==> config.mk <==
export PLATFORM = ihp-sg13g2
export DESIGN_NAME = pulse_filter_multi
export DESIGN_NICKNAME = d
export VERILOG_FILES = /design/src/rtl/pulse_filter_pkg.sv /design/src/rtl/pulse_filter_chan.sv /design/src/rtl/pulse_filter_multi.sv
export SDC_FILE = /design/constraint.sdc
export NUM_CORES = 2
export LEC_CHECK = 0
export BUFFER_PORTS_ARGS = -buffer_cell sg13g2_buf_2
export CAP_MARGIN = 20
export CORE_MARGIN = 24
export CORE_UTILIZATION = 39
export CTS_BUF_LIST = sg13g2_buf_4
export DETAILED_ROUTE_END_ITERATION = 10
export HOLD_SLACK_MARGIN = 0.02
export MAX_ROUTING_LAYER = Metal4
export SLEW_MARGIN = 10
export SYNTH_ARGS = -nofsm -noshare
export SYNTH_HDL_FRONTEND = slang
export SYNTH_SLANG_ARGS = --single-unit
==> constraint.sdc <==
create_clock -name clk -period 4.4 [get_ports clk]
set_clock_uncertainty 0.15 [all_clocks]
set_input_delay 0.44 -clock clk [delete_from_list [all_inputs] [get_ports clk]]
set_output_delay 0.44 -clock clk [all_outputs]
set_load 0.02 [all_outputs]
==> src/rtl/pulse_filter_pkg.sv <==
// Shared types, width defaults and the saturating adder for the pulse filter.
// The adder is fixed at 32 bits so callers of any width up to 32 can use it.
package pulse_filter_pkg;

  typedef enum logic [1:0] {
    LOW    = 2'd0,
    RISE_Q = 2'd1,
    HIGH   = 2'd2,
    FALL_Q = 2'd3
  } pf_state_t;

  localparam int PF_CH_NUM_DEF      = 32;
  localparam int PF_CNT_W_DEF       = 22;
  localparam int PF_SYNC_STAGES_DEF = 2;
  localparam int PF_REJ_W_DEF       = 16;

  // Adds inc to acc and clamps the result at max_val.
  function automatic logic [31:0] pf_sat_add(
    input logic [31:0] acc,
    input logic [31:0] inc,
    input logic [31:0] max_val
  );
    logic [32:0] sum;
    sum = {1'b0, acc} + {1'b0, inc};
    if (sum > {1'b0, max_val}) begin
      return max_val;
    end
    return sum[31:0];
  endfunction

endpackage

==> src/rtl/pulse_filter_chan.sv <==
// One filter channel: input synchroniser, qualification state machine and
// counter, registered level, edge strobes and the rejected-glitch strobe.
module pulse_filter_chan
  import pulse_filter_pkg::*;
#(
  parameter int CNT_W       = PF_CNT_W_DEF,
  parameter int SYNC_STAGES = PF_SYNC_STAGES_DEF
) (
  input  logic             clk,
  input  logic             rst_n,
  input  logic             pulse_in,
  input  logic [CNT_W-1:0] thres_rise,
  input  logic [CNT_W-1:0] thres_fall,
  input  logic             bypass,
  output logic             pulse_out,
  output logic             rise_evt,
  output logic             fall_evt,
  output logic             rej_stb
);

  localparam logic [CNT_W:0] ONE = {{CNT_W{1'b0}}, 1'b1};

  logic [SYNC_STAGES-1:0] sync_reg;
  logic                   s;
  pf_state_t              state_reg, state_next;
  logic [CNT_W-1:0]       cnt_reg, cnt_next;
  logic [CNT_W:0]         run, need_rise, need_fall;
  logic                   pulse_out_reg, pulse_next;
  logic                   rise_evt_reg, fall_evt_reg;
  logic                   rej_stb_reg, rej_next;

  assign s = sync_reg[SYNC_STAGES-1];

  // A zero threshold is treated as one; cnt holds the number of samples of
  // the pending level seen so far, so run includes the current sample.
  assign need_rise = (thres_rise == '0) ? ONE : {1'b0, thres_rise};
  assign need_fall = (thres_fall == '0) ? ONE : {1'b0, thres_fall};
  assign run       = {1'b0, cnt_reg} + ONE;

  always_ff @(posedge clk) begin
    if (!rst_n) begin
      sync_reg <= '0;
    end else begin
      sync_reg <= {sync_reg[SYNC_STAGES-2:0], pulse_in};
    end
  end

  always_comb begin
    state_next = state_reg;
    cnt_next   = cnt_reg;
    rej_next   = 1'b0;
    if (bypass) begin
      state_next = s ? HIGH : LOW;
      cnt_next   = '0;
    end else begin
      case (state_reg)
        LOW: begin
          if (s) begin
            if (need_rise == ONE) begin
              state_next = HIGH;
            end else begin
              state_next = RISE_Q;
              cnt_next   = ONE[CNT_W-1:0];
            end
          end
        end
        RISE_Q: begin
          if (!s) begin
            state_next = LOW;
            cnt_next   = '0;
            rej_next   = 1'b1;
          end else if (run >= need_rise) begin
            state_next = HIGH;
            cnt_next   = '0;
          end else begin
            cnt_next = run[CNT_W-1:0];
          end
        end
        HIGH: begin
          if (!s) begin
            if (need_fall == ONE) begin
              state_next = LOW;
            end else begin
              state_next = FALL_Q;
              cnt_next   = ONE[CNT_W-1:0];
            end
          end
        end
        FALL_Q: begin
          // An aborted low glitch is not a diagnostic event.
          if (s) begin
            state_next = HIGH;
            cnt_next   = '0;
          end else if (run >= need_fall) begin
            state_next = LOW;
            cnt_next   = '0;
          end else begin
            cnt_next = run[CNT_W-1:0];
          end
        end
        default: begin
          state_next = LOW;
          cnt_next   = '0;
        end
      endcase
    end
    pulse_next = (state_next == HIGH) || (state_next == FALL_Q);
  end

  always_ff @(posedge clk) begin
    if (!rst_n) begin
      state_reg     <= LOW;
      cnt_reg       <= '0;
      pulse_out_reg <= 1'b0;
      rise_evt_reg  <= 1'b0;
      fall_evt_reg  <= 1'b0;
      rej_stb_reg   <= 1'b0;
    end else begin
      state_reg     <= state_next;
      cnt_reg       <= cnt_next;
      pulse_out_reg <= pulse_next;
      rise_evt_reg  <= pulse_next & ~pulse_out_reg;
      fall_evt_reg  <= ~pulse_next & pulse_out_reg;
      rej_stb_reg   <= rej_next;
    end
  end

  assign pulse_out = pulse_out_reg;
  assign rise_evt  = rise_evt_reg;
  assign fall_evt  = fall_evt_reg;
  assign rej_stb   = rej_stb_reg;

endmodule

==> src/rtl/pulse_filter_multi.sv <==
// Multi-channel pulse-width qualifier: an array of filter channels plus a
// saturating counter of rejected high glitches summed over all channels.
module pulse_filter_multi
  import pulse_filter_pkg::*;
#(
  parameter int CH_NUM      = PF_CH_NUM_DEF,
  parameter int CNT_W       = PF_CNT_W_DEF,
  parameter int SYNC_STAGES = PF_SYNC_STAGES_DEF,
  parameter int REJ_W       = PF_REJ_W_DEF
) (
  input  logic              clk,
  input  logic              rst_n,
  input  logic [CH_NUM-1:0] pulse_in,
  input  logic [CNT_W-1:0]  thres_rise,
  input  logic [CNT_W-1:0]  thres_fall,
  input  logic [CH_NUM-1:0] bypass,
  input  logic              rej_clr,
  output logic [CH_NUM-1:0] pulse_out,
  output logic [CH_NUM-1:0] rise_evt,
  output logic [CH_NUM-1:0] fall_evt,
  output logic [REJ_W-1:0]  rej_cnt
);

  localparam logic [31:0] REJ_MAX = 32'((64'd1 << REJ_W) - 64'd1);

  logic [CH_NUM-1:0] rej_stb;
  logic [31:0]       rej_pop;
  logic [REJ_W-1:0]  rej_cnt_reg, rej_cnt_next;

  generate
    for (genvar gi = 0; gi < CH_NUM; gi++) begin : g_chan
      pulse_filter_chan #(
        .CNT_W      (CNT_W),
        .SYNC_STAGES(SYNC_STAGES)
      ) u_chan (
        .clk       (clk),
        .rst_n     (rst_n),
        .pulse_in  (pulse_in[gi]),
        .thres_rise(thres_rise),
        .thres_fall(thres_fall),
        .bypass    (bypass[gi]),
        .pulse_out (pulse_out[gi]),
        .rise_evt  (rise_evt[gi]),
        .fall_evt  (fall_evt[gi]),
        .rej_stb   (rej_stb[gi])
      );
    end
  endgenerate

  always_comb begin
    rej_pop = '0;
    for (int i = 0; i < CH_NUM; i++) begin
      rej_pop = rej_pop + {31'b0, rej_stb[i]};
    end
    rej_cnt_next = REJ_W'(pf_sat_add(32'(rej_cnt_reg), rej_pop, REJ_MAX));
  end

  // Clear wins over any strobes arriving in the same cycle.
  always_ff @(posedge clk) begin
    if (!rst_n) begin
      rej_cnt_reg <= '0;
    end else if (rej_clr) begin
      rej_cnt_reg <= '0;
    end else begin
      rej_cnt_reg <= rej_cnt_next;
    end
  end

  assign rej_cnt = rej_cnt_reg;

endmodule
* Word level (Yosys, flattened, before mapping)
Cells that the tools add are included.
** Word-level totals
- Register bits after elaboration :: 976
- Output and inout bits :: 112
- Word-level logic and storage cells :: 1521
** Cells by class
- Add/subtract/negate cells :: 64
- Magnitude comparators :: 65
- Equal/unequal tests :: 290
- Muxes and demuxes :: 553
- Bitwise operators :: 161
- Reduce and logical (&&, ||, !) cells :: 163
** Operator list (number)
- $mux 22 :: 196
- $pmux 22 s4 :: 32
- $ge 23x23->1 :: 55
- $add 22x1->23 const B :: 32
- $mux 2 :: 258
- $eq 2x2->1 const B :: 128
- $pmux 2 s4 :: 32
- $ge 23x22->1 :: 9
- $ne 2x2->1 const B :: 96
- $reduce_and 4->1 :: 32
- $not 1->1 :: 97
- $reduce_or 3->1 :: 32
- $reduce_or 2->1 :: 33
- $and 1x1->1 :: 64
- $eq 2x1->1 const B :: 32
- $logic_not 2->1 :: 32
- $ne 2x1->1 const B :: 32
- $logic_not 22->1 :: 2
- $add 16x32->33 :: 1
- $gt 33x16->1 const B :: 1
- $mux 1 :: 33
- $add 31x1->32 :: 1
- $logic_or 1x1->1 :: 32
- $mux 16 :: 2
- 32 further kinds :: 32

* Depth between registers and ports, before layout
- Word-level depth :: 35
- Mapped depth :: 25
- Gate-level depth less buffers :: 15

* Cells and area by module
From an unflattened synthesis, not the netlist that was laid out.
** Second synthesis, totals
- Cells, all modules :: 21284
- Area, all modules :: 247259.2 sq um
** Modules (own cells, without submodules)
- pulse_filter_chan at g_chan[0].u_chan ... :: times used 31, cells each 654, area each 7592.1 sq um
- pulse_filter_chan at g_chan[9].u_chan :: times used 1, cells each 666, area each 7634.3 sq um
- pulse_filter_multi :: times used 1, cells each 344, area each 4268.9 sq um

* Least setup slack after synthesis
OpenSTA, ideal clock, no wires.
- Path type :: input to register
- Start point :: in thres_fall[11]
- End point :: reg g_chan[5].u_chan.cnt_reg[19]
- Library setup time :: 117 ps
- Data arrival time :: 2759 ps
- Required time :: 4133 ps
- Path slack :: 1374 ps
- Stages on the path :: 22
- Buffers on the path :: 7
- Path through :: buf_2 > nor4_1 > and4_1 > buf_4 > a21o_1 > buf_2 > o21ai_1 > mux2_1 > a221oi_1 > buf_1 > a21o_1 > a221oi_1 > a21o_1 > a221oi_1 > a21oi_1 > mux2_1 > buf_4 > or2_1 > buf_4 > buf_8 > nor4_1 > a21o_1
** On the way
- Cells in the longest elaborated chain, start to end :: 6
- Elaborated cells on any way between the ends :: 9
- Classes of those cells :: 1 x order compare; 2 x eq/ne; 4 x mux; 2 x reduce/logical
** Ends and longest elaborated chain
- from (decl) :: RTL line pulse_filter_multi.sv:15 : input logic [CNT_W-1:0] thres_fall,
- $logic_not 22->1 :: RTL line pulse_filter_chan.sv:37 : assign need_fall = (thres_fall == '0) ? ONE : {1'b0, thres_fall};
- $mux 22 (*) :: RTL line pulse_filter_chan.sv:37
- $ge 23x23->1 :: RTL line pulse_filter_chan.sv:94 : end else if (run >= need_fall) begin
- $mux 22 :: RTL line pulse_filter_chan.sv:94
- $mux 22 :: RTL line pulse_filter_chan.sv:91 : if (s) begin
- $pmux 22 s4 :: RTL line pulse_filter_chan.sv:56 : case (state_reg)
- to (signal assigned) :: RTL line pulse_filter_chan.sv:120 : cnt_reg <= cnt_next;
- to (decl) :: RTL line pulse_filter_chan.sv:26 : logic [CNT_W-1:0] cnt_reg, cnt_next;
Every way passes the cells marked *; elsewhere a longest branch is shown, timed or not.
A chain may end at the register's enable or synchronous reset.

* Worst setup path after layout
- Start point :: reg g_chan[21].u_chan.cnt_reg[3]
- End point :: reg g_chan[21].u_chan.cnt_reg[9]
** On the way
- Cells in the longest elaborated chain, start to end :: 5
- Elaborated cells on any way between the ends :: 8
- Classes of those cells :: 1 x add/sub; 2 x order compare; 5 x mux
** Ends and longest elaborated chain
- from (decl) :: RTL line pulse_filter_chan.sv:26
- from (signal assigned) :: RTL line pulse_filter_chan.sv:120
- $add 22x1->23 (*) :: RTL line pulse_filter_chan.sv:38 : assign run = {1'b0, cnt_reg} + ONE;
- $ge 23x23->1 (on tied branches) :: RTL line pulse_filter_chan.sv:94, pulse_filter_chan.sv:72
- $mux 22 (on tied branches) :: RTL line pulse_filter_chan.sv:94, pulse_filter_chan.sv:72
- $mux 22 (on tied branches) :: RTL line pulse_filter_chan.sv:91, pulse_filter_chan.sv:68
- $pmux 22 s4 (*) :: RTL line pulse_filter_chan.sv:56
Marks and branches as above.

==> flow_summary.json <==
{
  "status": "complete, but fails checks",
  "violations": "max-fanout violations",
  "netlist_instances": 17400,
  "tightest_slew_ps": 1070,
  "layout.cells.non_filler": 18200,
  "rows": 188,
  "drt_pass1_iterations": 6,
  "dp.cells": 17700,
  "io_buffers": 222,
  "numCtsBuffers": 223,
  "area_delta_synth_final_pct": 2.48,
  "setup_viol": 0,
  "clock.fmax_ghz": 0.250,
  "path_class": "flop to flop",
  "slew_headroom": 0.575,
  "grt_max_degree": 9,
  "yosys_register_bits": 944,
  "cts_tree": "done",
  "hold_start": "g_chan[6].u_chan.sync_reg[0]$_SDFF_PN0_",
  "start_kind": "flop",
  "reg2regPathDepth": 17,
  "critPathMaxStageDelay_ps": 370,
  "final_common_cell": "o21ai_1",
  "antenna_found_initial": 20,
  "die-height_um": 762,
  "final_nets": 18200,
  "wl_per_cell_um": 36.0,
  "die-width_um": 762,
  "start_util": 0.392,
  "post-cts-setup-buffers": 0,
  "final_cell_mix": "2568 x o21ai_1, 1674 x buf_1, 1646 x a21oi_1, 1562 x nand2_1, 1555 x nor2_1",
  "syn_area_sq_um": 199000,
  "slew_violations": 0,
  "drt_iter0_drc": 13600,
  "cts_buffer_depth": 4,
  "overflow": 0,
  "wl_um": 656000,
  "vias": 133000,
  "dpl.hpwl_um": 535000,
  "clk_latency_ps": 740,
  "critical_path.max_fanout": 8,
  "maxCapViolations": 0,
  "seq_area_frac_synth": 0.233,
  "worstPathArrival_ps": 4430,
  "crit_path_frequent_cell": "o21ai_1",
  "critPathRequiredTime_ps": 4830,
  "hold_class": "flop to flop",
  "drive_gt1_frac": 0.0488,
  "yosysUniqueCellTypes": 42,
  "rsz0062_at_grt": "no",
  "gp_congestion": 0.727,
  "avgSynthCellArea_sq_um": 11.4,
  "p_per_area_nw_per_um2": 94.1,
  "end_kind": "flop",
  "drc": 0,
  "leakagePower_nw": 19500,
  "final-hold-violation-count": 0,
  "routed_via_density": 7.30,
  "h-tree-depth": 5,
  "critPathLaunch": "g_chan[21].u_chan.cnt_reg[3]$_SDFFE_PP0P_",
  "tns_ps": 0,
  "drv_fanout": 2,
  "yosys_warnings": 1,
  "ctsHoldBuffers": 69,
  "ant_nets": 0,
  "fin_crit_sh": 0.908,
  "ff2ff_setup_slack_ps": 400,
  "die_area_sq_um": 580000,
  "path_cells": "and4_1 > nand4_1 > nor4_1 > nand4_1 > nor3_1 > buf_1 > a22oi_1 > nand3b_1 > a21o_1 > o21ai_1 > and2_1 > or4_1 > o21ai_1 > nand2_2 > buf_1 > o21ai_1 > a21o_1",
  "post_cts_resized": 0,
  "largest_reg_flops": 704,
  "clock_tree.root_cell": "buf_4",
  "ioPinCount": 223,
  "tapCellCount": 0,
  "cts.clk_slew.worst_paths_ps": 50,
  "peakVddDrop_mv": 7.29,
  "grt_use_total": 0.190,
  "grt_pass1_vias": 119000,
  "clkSinkCount": 944,
  "reg2reg_from": "g_chan[21].u_chan.cnt_reg[3]$_SDFFE_PP0P_",
  "critPathSlowestCell": "nand4_1",
  "grt_pass1_wl_um": 935000,
  "reg2reg_to": "g_chan[21].u_chan.cnt_reg[9]$_SDFFE_PP0P_",
  "endpoint": "g_chan[21].u_chan.cnt_reg[9]$_SDFFE_PP0P_",
  "core_sq_um": 507000,
  "min_period_ps": 4000
}
## cell families (layout without fill, tap and decap cells)
kind of cell | after synthesis | after routing | synth area share
flip-flops | 944 | 944 | 0.233
multiplexers | 69 | 69 | 0.00630
AND/OR/NAND/NOR | 6718 | 6718 | 0.296
XOR/XNOR | 294 | 294 | 0.0215
AO/OA/AOI/OAI | 5802 | 5802 | 0.293
other | 1 | 961 | 0.0000365
buffers and inverters | 3558 | 3416 | 0.151
## worst max-delay path, delay by kind of cell (launching register included)
family,cells,cell delay (ps)
AO/OA/AOI/OAI,6,780
buffers and inverters,2,430
flip-flops,1,270
AND/OR/NAND/NOR,9,2220
## cells in the mapped netlist (all sizes together)
master,count,area share
buf,2795,0.13
a21o,527,0.034
nor2b,166,0.0076
and4,118,0.0086
mux2,69,0.0063
nand4,310,0.017
inv,763,0.021
o21ai,2568,0.12
a22oi,596,0.033
nand3,798,0.036
nor3,695,0.032
nor2,1564,0.057
nand2b,284,0.013
nand2,1567,0.057
nand3b,87,0.0056
and2,412,0.019
and3,130,0.0083
dfrbpq,944,0.23
a221oi,452,0.033
a21oi,1659,0.076
xnor2,250,0.018
xor2,44,0.0032
or4,51,0.0037
tiehi,1,0.000037
or3,82,0.0052
nor4,235,0.015
or2,219,0.010
## per-stage QoR
step / setup WS [ps] / area [sq um] / utilization / hold slack (ps) / power, mW
after CTS: 499 / 203000 / 0.400 / 20.8 / 18.9
after global placement: -230 / 198000 / 0.390 / 99.7 / 14.3
after global routing: 189 / 204000 / 0.402 / 48.8 / 19.6
after detailed placement: -287 / 198000 / 0.390 / 101 / 14.3
after floorplan: 1370 / 205000 / - / 99.0 / 13.3
final: 404 / 204000 / 0.402 / 112 / 19.2
## layer usage
metal	GRT usage	up-vias	wire length, um
Metal1	-	61200	-
Metal2	0.322	63000	276000
Metal3	0.231	8666	305000
Metal4	0.00769	0	75100
Metal5	-	-	0
## cell type report
type	instances	area (sq um)
Timing Repair Buffer	2302	19600
Clock inverter	118	735
Multi-Input combinational cell	12900	122000
Inverter	763	4170
Clock buffer	233	3380
Fill cell	33400	303000
Sequential cell	944	46200
Antenna cell	17	92.5
Tie cell	944	6850
## worst min-delay path by stage
stage / end / slack [ps] / cells past startpoint
floorplan: g_chan[0].u_chan.sync_reg[1]$_SDFF_PN0_ / 100 / 1
global placement: g_chan[29].u_chan.sync_reg[1]$_SDFF_PN0_ / 100 / 1
detailed placement: g_chan[29].u_chan.sync_reg[1]$_SDFF_PN0_ / 100 / 1
CTS: g_chan[10].u_chan.sync_reg[0]$_SDFF_PN0_ / 20 / 3
global route: g_chan[4].u_chan.pulse_out$_SDFF_PN0_ / 50 / 4
finish: g_chan[6].u_chan.sync_reg[1]$_SDFF_PN0_ / 110 / 1
## report_power, final
group          internal [mW]  switching, mW  total, mW
Sequential              11.6         0.0656       11.7
Combinational          0.718           1.91       2.63
Clock                   2.05           2.76       4.82
(Power assumes the default switching activity.)
